## src/rtl/nibble_sel_pkg.sv

```systemverilog
// Nibble selector shared definitions.
// Mode encodings and default widths.
package nibble_sel_pkg;

  localparam int DATA_W_DEF = 32;
  localparam int NIB_W_DEF  = 4;
  localparam int LANES_DEF  = 4;

  typedef enum logic [1:0] {
    MODE_SELECT  = 2'd0,
    MODE_REVERSE = 2'd1,
    MODE_XOR     = 2'd2,
    MODE_RSVD    = 2'd3
  } mode_e;

endpackage

```

## src/rtl/nibble_sel_fifo.sv

```systemverilog
// Two-entry FIFO holding computed lane words.
// Ports: clk_i, rst_i, push_i/data_i in, pop_i out, data_o/valid_o head, ready_o (registered).
module nibble_sel_fifo #(
  parameter int WIDTH = 16
) (
  input  logic             clk_i,
  input  logic             rst_i,
  input  logic             push_i,
  input  logic             pop_i,
  input  logic [WIDTH-1:0] data_i,
  output logic [WIDTH-1:0] data_o,
  output logic             valid_o,
  output logic             ready_o
);

  logic [WIDTH-1:0] mem_q [2];
  logic             wr_q;
  logic             rd_q;
  logic [1:0]       cnt_q;
  logic [1:0]       cnt_d;
  logic             ready_q;
  logic             push;
  logic             pop;

  // ready_q is the only push qualifier, so a full FIFO
  // never pushes even when the head pops this cycle.
  assign push    = push_i & ready_q;
  assign valid_o = (cnt_q != 2'd0);
  assign pop     = pop_i & valid_o;
  assign data_o  = mem_q[rd_q];
  assign ready_o = ready_q;

  always_comb begin
    cnt_d = cnt_q;
    unique case ({push, pop})
      2'b10:   cnt_d = cnt_q + 2'd1;
      2'b01:   cnt_d = cnt_q - 2'd1;
      default: cnt_d = cnt_q;
    endcase
  end

  always_ff @(posedge clk_i) begin
    if (rst_i) begin
      mem_q[0] <= '0;
      mem_q[1] <= '0;
      wr_q     <= 1'b0;
      rd_q     <= 1'b0;
      cnt_q    <= 2'd0;
      ready_q  <= 1'b0;
    end else begin
      if (push) begin
        mem_q[wr_q] <= data_i;
        wr_q        <= ~wr_q;
      end
      if (pop) begin
        rd_q <= ~rd_q;
      end
      cnt_q   <= cnt_d;
      ready_q <= (cnt_d != 2'd2);
    end
  end

endmodule

```

## src/rtl/nibble_sel_pipe.sv

```systemverilog
// Per-lane nibble selector (select/reverse/xor) feeding a 2-deep FIFO.
// Ports: valid/ready in, data/sel/mode, valid/ready out, nibble_out, xfer count, sticky err.
module nibble_sel_pipe
  import nibble_sel_pkg::*;
#(
  parameter  int DATA_W = DATA_W_DEF,
  parameter  int NIB_W  = NIB_W_DEF,
  parameter  int LANES  = LANES_DEF,
  localparam int NIBS   = DATA_W / NIB_W,
  localparam int IDX_W  = (NIBS > 1) ? $clog2(NIBS) : 1
) (
  input  logic                   clk_i,
  input  logic                   rst_i,
  input  logic                   in_valid_i,
  output logic                   in_ready_o,
  input  logic [DATA_W-1:0]      data_a_i,
  input  logic [DATA_W-1:0]      data_b_i,
  input  logic [LANES*IDX_W-1:0] sel_a_i,
  input  logic [LANES*IDX_W-1:0] sel_b_i,
  input  logic [LANES-1:0]       sel_src_i,
  input  logic [1:0]             mode_i,
  output logic                   out_valid_o,
  input  logic                   out_ready_i,
  output logic [LANES*NIB_W-1:0] nibble_out_o,
  output logic [15:0]            xfer_cnt_o,
  output logic                   err_o,
  input  logic                   err_clr_i
);

  localparam int EXT = 1 << IDX_W;

  // Nibble tables padded to a power of two; padded
  // slots read as zero and are flagged invalid.
  logic [NIB_W-1:0] nib_a [EXT];
  logic [NIB_W-1:0] nib_b [EXT];
  logic [EXT-1:0]   idx_ok;

  for (genvar j = 0; j < EXT; j++) begin : g_nib
    if (j < NIBS) begin : g_v
      assign nib_a[j]  = data_a_i[j*NIB_W +: NIB_W];
      assign nib_b[j]  = data_b_i[j*NIB_W +: NIB_W];
      assign idx_ok[j] = 1'b1;
    end else begin : g_z
      assign nib_a[j]  = '0;
      assign nib_b[j]  = '0;
      assign idx_ok[j] = 1'b0;
    end
  end

  logic [NIB_W-1:0]       sel_l [LANES];
  logic [NIB_W-1:0]       xor_l [LANES];
  logic [IDX_W-1:0]       ia;
  logic [IDX_W-1:0]       ib;
  logic                   bad_sel;
  logic                   bad_xor;
  logic [LANES*NIB_W-1:0] res;
  logic                   bad;

  always_comb begin
    ia      = '0;
    ib      = '0;
    bad_sel = 1'b0;
    bad_xor = 1'b0;
    for (int i = 0; i < LANES; i++) begin
      ia       = sel_a_i[i*IDX_W +: IDX_W];
      ib       = sel_b_i[i*IDX_W +: IDX_W];
      sel_l[i] = sel_src_i[i] ? nib_b[ib] : nib_a[ia];
      xor_l[i] = nib_a[ia] ^ nib_b[ib];
      bad_sel  = bad_sel |
                 (sel_src_i[i] ? ~idx_ok[ib] : ~idx_ok[ia]);
      bad_xor  = bad_xor | ~idx_ok[ia] | ~idx_ok[ib];
    end
  end

  always_comb begin
    res = '0;
    bad = 1'b0;
    unique case (mode_e'(mode_i))
      MODE_REVERSE: begin
        for (int i = 0; i < LANES; i++)
          res[i*NIB_W +: NIB_W] = sel_l[LANES-1-i];
        bad = bad_sel;
      end
      MODE_XOR: begin
        for (int i = 0; i < LANES; i++)
          res[i*NIB_W +: NIB_W] = xor_l[i];
        bad = bad_xor;
      end
      MODE_RSVD: begin
        for (int i = 0; i < LANES; i++)
          res[i*NIB_W +: NIB_W] = sel_l[i];
        bad = 1'b1;
      end
      MODE_SELECT: begin
        for (int i = 0; i < LANES; i++)
          res[i*NIB_W +: NIB_W] = sel_l[i];
        bad = bad_sel;
      end
    endcase
  end

  logic accept;
  logic out_hs;

  assign accept = in_valid_i & in_ready_o;
  assign out_hs = out_valid_o & out_ready_i;

  nibble_sel_fifo #(
    .WIDTH (LANES*NIB_W)
  ) u_fifo (
    .clk_i   (clk_i),
    .rst_i   (rst_i),
    .push_i  (in_valid_i),
    .pop_i   (out_ready_i),
    .data_i  (res),
    .data_o  (nibble_out_o),
    .valid_o (out_valid_o),
    .ready_o (in_ready_o)
  );

  logic [15:0] xfer_q;
  logic [15:0] xfer_d;
  logic        err_q;
  logic        err_d;

  always_comb begin
    xfer_d = out_hs ? xfer_q + 16'd1 : xfer_q;
    // A new error beats a same-cycle clear.
    if (accept && bad)
      err_d = 1'b1;
    else if (err_clr_i)
      err_d = 1'b0;
    else
      err_d = err_q;
  end

  always_ff @(posedge clk_i) begin
    if (rst_i) begin
      xfer_q <= 16'd0;
      err_q  <= 1'b0;
    end else begin
      xfer_q <= xfer_d;
      err_q  <= err_d;
    end
  end

  assign xfer_cnt_o = xfer_q;
  assign err_o      = err_q;

endmodule
```

## config.mk

```make
export PLATFORM = asap7
export DESIGN_NAME = nibble_sel_pipe
export DESIGN_NICKNAME = d
export VERILOG_FILES = /design/src/rtl/nibble_sel_pkg.sv /design/src/rtl/nibble_sel_fifo.sv /design/src/rtl/nibble_sel_pipe.sv
export SDC_FILE = /design/constraint.sdc
export NUM_CORES = 1
export LEC_CHECK = 0
export ABC_CLOCK_PERIOD_IN_PS = 365
export BUFFER_PORTS_ARGS = -buffer_cell BUFx2_ASAP7_75t_R
export CORE_MARGIN = 0.5
export CORE_UTILIZATION = 45
export CORNER = TC
export CTS_BUF_LIST = BUFx4_ASAP7_75t_R
export DETAILED_ROUTE_END_ITERATION = 7
export PLACE_DENSITY = 0.78
export RECOVER_POWER = 100
export SKIP_LAST_GASP = 1
export SLEW_MARGIN = 20
export SYNTH_ARGS = -nofsm -noshare
export SYNTH_HDL_FRONTEND = slang
export SYNTH_HIERARCHICAL = 1
export SYNTH_MINIMUM_KEEP_SIZE = 0
export SYNTH_SLANG_ARGS = --single-unit
```

## constraint.sdc

```tcl
# times in ps, capacitances in fF
create_clock -name clk_i -period 365 [get_ports clk_i]
set_input_delay 91.25 -clock clk_i [delete_from_list [all_inputs] [get_ports clk_i]]
set_output_delay 91.25 -clock clk_i [all_outputs]
set_load 2 [all_outputs]
```

==> results.yml, run 1 <==
place:
  dp_hpwl_microns: 1740
  dp.cells: 1045
  place_congestion: 0.584
  port_buffers: 133
logic_synthesis:
  synth-simple-area-share_pct: 31.0
  syn-cell-area_sq_um: 90.9
  synth_comb_area_leader: "compound AO/OA/AOI/OAI gates"
  async_flop_share_pct: 0
  synth_cells: 829
  synth.avg_cell_area_sq_um: 0.110
  seq_area_frac_synth_pct: 17.6
  synth_xor_area_share_pct: 2.31
  synth.top_cell.area_share_pct: 18.6
  syn-num-nets: 928
  yosys_warnings: 33
  synth_top_cell_by_area: "NAND2x1"
  synthFlopType: "DFFHQNx1"
  netlist-cell-type-count: 30
  yosys.cell_count.top_type: "NAND2x1"
  synth-compound-area-share_pct: 39.9
  ys_top_cells_by_area: "NAND2x1 (19%), DFFHQNx1 (18%), OA211x2 (13%)"
  synth_common_cells: "NAND2x1 (193), OA21x2 (119), OA211x2 (105)"
  ys_seq_elements: 55
  synthAdderAreaFrac_pct: 0
floorplanning:
  dieWidth_microns: 15.2
  die_area_sq_um: 231
  start_util_pct: 45.8
  pin_count: 134
  fp-row-count: 52
  core_sq_um: 199
  die_h_microns: 15.2
sta:
  drv_slew: 0
  period_needed_ps: 339
  rsz0062_at_grt: "no"
  fin_crit_sh_pct: 92.9
  fmax_mhz: 2950
  worst_pin_slew_ps: 147
  relSlewSlack_pct: 54.1
  finalHoldViolations: 0
  setup-tns-final_ps: 0
  final-setup-viol-count: 0
  finClkSkew_ps: 3.25
grt:
  grt_first_pass_wirelength_microns: 3280
  overflow: 0
  grt_start_max_net_pins: 34
  grt_pass1_vias: 7149
  grtUsageTotal_pct: 10.8
cts:
  clk_pin_slew_ps: 28
  cts_sinks: 55
  cts_made_buffers: 5
  htreeDepth: 2
  tritoncts: "built"
  clk_path_buf_depth: 2
  cts_setup_buffers: 0
  insertion_delay_ps: 58
  post_cts_resized: 0
  hold_buffers: 0
  ctsRootBufferMaster: "BUFx4"
pwr:
  clockPowerShare_pct: 15.6
  intPower_uw: 355
  p_switching_uw: 191
  combinationalPowerShare_pct: 49.1
  power_leakage_uw: 0.0853
  p_seq_share_pct: 35.3
  sw_frac_of_total_pct: 35.0
  p_per_area_nw_per_um2: 5290
  total_power_uw: 546
  peakVddDrop_v: 0.00256
route:
  drt-pass1-iter-count: 4
  drt_wl_total_microns: 2090
  drt_iter0_markers: 156
  drtAntennaViolNets: 0
  drc: 0
  vias: 7843
  routedWlPerCell_microns: 1.99
  vias_per_cell: 7.45
cells_and_area:
  fillers: 1125
  n_antenna_cell: 0
  syn2layout_area_growth_pct: 13.7
  instances_no_fill: 1053
  fin_nets: 1047
  layout-drive-gt1-share_pct: 48.2
min_path:
  hold_path_class: "in -> reg"
flow_run:
  maxCapViolCount: 0
outcome:
  run_status: "finished clean"
setup_path:
  crit_arrival_ps: 388
  crit_fanout: 4
  end_kind: "flip-flop"
  critPathLaunchType: "flip-flop"
  crit_type: "reg -> reg"
  cp.required_ps: 414
[power groups by stage]
| stage | clock, uW | sequential (uW) | combinational (uW) |
|---|---|---|---|
| after floorplan | 0 | 200 | 206 |
| after global placement | 0 | 201 | 266 |
| after detailed placement | 0 | 201 | 268 |
| after CTS | 86.3 | 193 | 268 |
| after global routing | 91.7 | 193 | 280 |
| final | 85.2 | 193 | 268 |
[logic make-up after synthesis]
kind of cell           Yosys count
flip-flops                      55
buffers and inverters          143
XOR/XNOR                        13
AO/OA/AOI/OAI                  311
AND/OR/NAND/NOR                307
[metrics by stage]
stage                     setup WS [ps]  instance area [sq um]  utilization, %  hold WS [ps]
after floorplan                    7.09                   90.9               -          54.3
after global placement             15.2                    103            51.8          57.4
after detailed placement           13.5                    103            51.8          57.7
after CTS                          22.4                    104            52.2          56.3
after global routing               14.0                    103            52.0          55.0
final                              25.9                    103            52.0          56.6
[flip-flops by register name, indices dropped and copies added, names as in the netlist, named ones only]
register / count
u_fifo/mem_q: 32
u_fifo/cnt_q: 2
err_o: 1
u_fifo/ready_o: 1
u_fifo/wr_q: 1
xfer_cnt_o: 16
u_fifo/rd_q: 1
[cells in the final DEF, fill, tap and decap left out, types with 15 or more instances in the layout]
cell        n
NAND2x1   193
BUFx2     140
OA21x2    119
OA211x2   105
INVx1      89
DFFHQNx1   55
AOI211x1   36
AO21x1     30
OR3x1      25
OR2x2      23
AND3x1     15
[cell type report]
type	instances	area (sq um)	share of cell area, %
clock inverters	2	0.117	0.113
repair buffers	165	13.0	12.6
inverters	90	3.95	3.82
multi-input cells	631	66.5	64.4
clock buffers	6	0.612	0.593
flip-flops and latches	55	16.0	15.5
well taps	104	3.03	2.94
[metal layers]
metal,global-route usage (%),wire length [microns]
M4,1.70,231
M7,0,0
M6,0,0
M2,26.0,779
M3,22.4,1030
M5,1.87,55
[worst max-delay path, stage by stage (launching register included)]
cell,delay (ps)
DFFHQNx1,71
NAND2x1,35
NAND2x1,23
OR4x1,45
OR5x1,59
OR5x1,58
XNOR2x1,17
AND2x4,20
[path summary, 6_finish.rpt]
kind,startpoint,to,slack (ps),cells after the start
worst max-delay path,u_fifo/cnt_q[0],xfer_cnt_o[15],26,7
worst min-delay path,rst_i,u_fifo/cnt_q[1],57,3
worst max register to register,u_fifo/cnt_q[0],xfer_cnt_o[15],26,7
worst min register to register,xfer_cnt_o[10],xfer_cnt_o[10],58,1
No activity file was read; power rests on OpenSTA's default activity.
==> run 2, diff against run 1 <==
--- a/config.mk
+++ b/config.mk
@@ -13,7 +13,7 @@
 export CTS_BUF_LIST = BUFx4_ASAP7_75t_R
 export DETAILED_ROUTE_END_ITERATION = 7
 export PLACE_DENSITY = 0.78
-export RECOVER_POWER = 100
+export RECOVER_POWER = 50
 export SKIP_LAST_GASP = 1
 export SLEW_MARGIN = 20
 export SYNTH_ARGS = -nofsm -noshare
==> results.yml, run 2 (same netlist as run 1, synthesis figures left out) <==
route:
  drt_wl_total_microns: 2090
  vias: 7829
  vias_per_cell: 7.43
  routedWlPerCell_microns: 1.98
  drtAntennaViolNets: 0
  drt_iter0_markers: 154
  drc: 0
  drt-pass1-iter-count: 4
cells_and_area:
  n_antenna_cell: 0
  largest_reg_flops: 32
  fillers: 1124
  seqCellArea_sq_um: 16.0
  top_register: "u_fifo/mem_q"
  final_cell_mix: "NAND2x1 (193), BUFx2 (137), OA21x2 (119)"
  multi_input_area_sq_um: 66.5
  finalCoreUtilization_pct: 52.1
  layout-drive-gt1-share_pct: 48.2
  syn2layout_area_growth_pct: 13.8
  layout_commonest_cell: "NAND2x1"
  fin_nets: 1047
floorplanning:
  start_util_pct: 45.8
  die_area_sq_um: 231
  fp-row-count: 52
  core_sq_um: 199
  pin_count: 134
  die_h_microns: 15.2
  dieWidth_microns: 15.2
sta:
  finalHoldViolations: 0
  final-setup-viol-count: 0
  worst_pin_slew_ps: 147
  setup-tns-final_ps: 0
  fmax_mhz: 2940
  worst_slack_ps: 25.3
  fin_crit_sh_pct: 93.1
  drv_slew: 0
  finClkSkew_ps: 3.25
  relSlewSlack_pct: 54.1
  rsz0062_at_grt: "no"
  period_needed_ps: 340
grt:
  grt_pass1_vias: 7149
  grt_first_pass_wirelength_microns: 3280
  grt_start_max_net_pins: 34
  overflow: 0
  grtUsageTotal_pct: 10.8
flow_run:
  maxCapViolCount: 0
cts:
  ctsRootBufferMaster: "BUFx4"
  htreeDepth: 2
  cts_sinks: 55
  clk_path_buf_depth: 2
  cts_setup_buffers: 0
  insertion_delay_ps: 58
  tritoncts: "built"
  hold_buffers: 0
  cts_made_buffers: 5
  clk_pin_slew_ps: 28
  post_cts_resized: 0
setup_path:
  crit_path_start: "u_fifo/cnt_q[0]"
  crit_arrival_ps: 389
  critPathLaunchType: "flip-flop"
  crit_fanout: 4
  end_kind: "flip-flop"
  r2r-start: "u_fifo/cnt_q[0]"
  crit_type: "reg -> reg"
  cp.required_ps: 414
outcome:
  run_status: "finished clean"
pwr:
  combinationalPowerShare_pct: 49.1
  total_power_uw: 547
  peakVddDrop_v: 0.00256
  clockPowerShare_pct: 15.6
  power_leakage_uw: 0.0855
  p_switching_uw: 191
  p_seq_share_pct: 35.3
  p_per_area_nw_per_um2: 5290
  sw_frac_of_total_pct: 35.0
  intPower_uw: 355
place:
  place_congestion: 0.584
  place_ws_ps: 13.5
  dp_hpwl_microns: 1740
  port_buffers: 133
min_path:
  min_from: "rst_i"
  hold_path_class: "in -> reg"
## run 2: cell types whose count changed in the layout (fill, tap and decap cells not counted)
| cell | delta |
|---|---|
| BUFx2 | -3 |
| BUFx3 | +2 |
| BUFx6f | +1 |
## run 2: cell type report
type	instances	share of cell area, %
clock buffers	6	0.592
well taps	104	2.93
repair buffers	165	12.7
flip-flops and latches	55	15.5
multi-input cells	631	64.3
clock inverters	2	0.113
inverters	90	3.82
## run 2: power groups by stage
stage	combinational, uW	clock (uW)	sequential, uW
floorplan	206	0	200
global placement	266	0	201
detailed placement	268	0	201
CTS	268	86.3	193
global route	280	91.7	193
finish	268	85.2	193
## run 2: worst max-delay path, stage by stage (launching register included)
cell and delay, ps:
DFFHQNx1 71, NAND2x1 35, NAND2x1 23, OR4x1 45, OR5x1 59, OR5x1 59, XNOR2x1 17, AND2x4 20
## run 2: final timing paths
path                      to  slack (ps)  depth (start not counted)
max reg2reg   xfer_cnt_o[15]          25                          7
max           xfer_cnt_o[15]          25                          7
min reg2reg   xfer_cnt_o[10]          57                          1
min          u_fifo/cnt_q[1]          57                          3
## run 2: through the flow
stage,cells,hold slack (ps),area (sq um)
floorplan,829,54.3,90.9
global placement,1045,57.4,103
detailed placement,1045,57.7,103
CTS,1053,56.3,104
global route,1053,55.0,103
finish,1053,56.6,103
## run 2: layer usage
layer	part of all wire (%)	routed length, microns	vias to the layer above	track usage (%)
M7	0	0	-	0
M1	-	-	3149	-
M6	0	0	0	0
M3	49	1020	508	22.4
M4	11	231	69	1.70
M2	37	777	4103	26.0
M5	2.6	55	0	1.87
==> run 3, diff against run 2 <==
==> constraint.sdc (replaced) <==
# times in ps, capacitances in fF
create_clock -name clk_i -period 365 [get_ports clk_i]
set_input_delay 36.5 -clock clk_i [delete_from_list [all_inputs] [get_ports clk_i]]
set_output_delay 36.5 -clock clk_i [all_outputs]
set_load 2 [all_outputs]
==> results.yml, run 3 (same netlist as run 1, synthesis figures left out) <==
outcome:
  run_status: "finished clean"
min_path:
  hold_path_class: "in -> reg"
setup_path:
  crit_slowest_cell: "DFFHQNx1"
  critPathTopFamily: "simple AND/OR/NAND/NOR gates"
  crit_arrival_ps: 382
  max_stage_delay_ps: 70
  cp.required_ps: 414
  crit_fanout: 6
  crit_chain: "NAND2x1 -> NAND2x1 -> OR4x1 -> OR5x1 -> OR5x1 -> XNOR2x1 -> AND2x4"
  end_kind: "flip-flop"
  cp_num_buf_inv: 0
  critPathLaunchType: "flip-flop"
  crit_type: "reg -> reg"
route:
  routedWlPerCell_microns: 1.93
  drt_iter0_markers: 164
  wl_m4_microns: 219
  m2_length_microns: 755
  vias: 7715
  drt-pass1-iter-count: 4
  route.m3.wl_microns: 979
  drtAntennaViolNets: 0
  drc: 0
  vias_per_cell: 7.45
  drt_wl_total_microns: 2000
cts:
  cts_made_buffers: 5
  htreeDepth: 2
  hold_buffers: 0
  clk_path_buf_depth: 2
  cts_setup_buffers: 0
  clk_pin_slew_ps: 30
  ctsRootBufferMaster: "BUFx4"
  insertion_delay_ps: 60
  post_cts_resized: 0
  cts_sinks: 55
  tritoncts: "built"
floorplanning:
  core_sq_um: 199
  fp-row-count: 52
  die_area_sq_um: 231
  die_h_microns: 15.2
  pin_count: 134
  start_util_pct: 45.8
  dieWidth_microns: 15.2
sta:
  worst_slack_ps: 32.6
  worst_pin_slew_ps: 196
  relSlewSlack_pct: 38.9
  final-setup-viol-count: 0
  setup-tns-final_ps: 0
  period_needed_ps: 332
  fin_crit_sh_pct: 91.1
  rsz0062_at_grt: "no"
  finalHoldViolations: 0
  finClkSkew_ps: 3.84
  fmax_mhz: 3010
  drv_slew: 0
  fin_hold_ws_ps: 2.57
cells_and_area:
  n_antenna_cell: 0
  top_register: "u_fifo/mem_q"
  largest_reg_flops: 32
  fin_nets: 1029
  fillers: 1147
  fin_area_sq_um: 101
  syn2layout_area_growth_pct: 11.3
  layout-drive-gt1-share_pct: 47.2
  layout_commonest_cell: "NAND2x1"
  final_cell_mix: "NAND2x1 (193), BUFx2 (138), OA21x2 (119)"
flow_run:
  maxCapViolCount: 0
place:
  port_buffers: 133
  dpl-instance-area_sq_um: 101
  place_congestion: 0.567
  place_ws_ps: 30.4
  dp_hpwl_microns: 1640
pwr:
  peakVddDrop_v: 0.00157
  p_per_area_nw_per_um2: 5300
  power_leakage_uw: 0.0825
grt:
  grt_first_pass_wirelength_microns: 3150
  grt_pass1_vias: 6840
  grtUsageTotal_pct: 10.4
  overflow: 0
  grt_start_max_net_pins: 38
## run 3: layout make-up
cell class / count / area (sq um) / share of cell area (%)
clock buffer: 5 / 0.510 / 0.504
clock inverter: 3 / 0.190 / 0.187
inverter: 90 / 3.95 / 3.90
multi-input combinational: 631 / 66.5 / 65.7
sequential: 55 / 16.0 / 15.8
tap: 104 / 3.03 / 3.00
timing repair buffer: 147 / 11.0 / 10.8
## run 3: metal layers
layer	track usage (%)	vias up	share of wire, %
M1	-	3113	-
M2	25.3	4006	38
M3	21.1	520	49
M4	1.87	76	11
M5	1.95	0	2.3
M6	0	0	0
M7	0	-	0
## run 3: report_power, final
part,internal (uW),switching [uW]
sequential,187,5.79
combinational,132,129
clock,27.6,55.0
## run 3: worst paths after layout
path                   startpoint  slack (ps)              to  depth (start not counted)
setup / recovery  u_fifo/cnt_q[0]          33  xfer_cnt_o[15]                          7
hold / removal          err_clr_i           3           err_o                          3
hold reg to reg    xfer_cnt_o[10]          58  xfer_cnt_o[10]                          1
setup reg to reg  u_fifo/cnt_q[0]          33  xfer_cnt_o[15]                          7
## run 3: per-stage QoR
step / total power [uW] / std cells / utilization [%]
final: 537 / 1035 / 50.9
after global routing: 555 / 1035 / 50.9
after CTS: 537 / 1035 / 51.0
after detailed placement: 461 / 1027 / 50.7
after global placement: 459 / 1027 / 50.7
after floorplan: 406 / 829 / -
## run 3: worst reg2reg max path, delay by kind of cell (launching register included)
family	cells	stage delay [ps]
simple gates	6	236
flops	1	70
xor+xnor	1	17
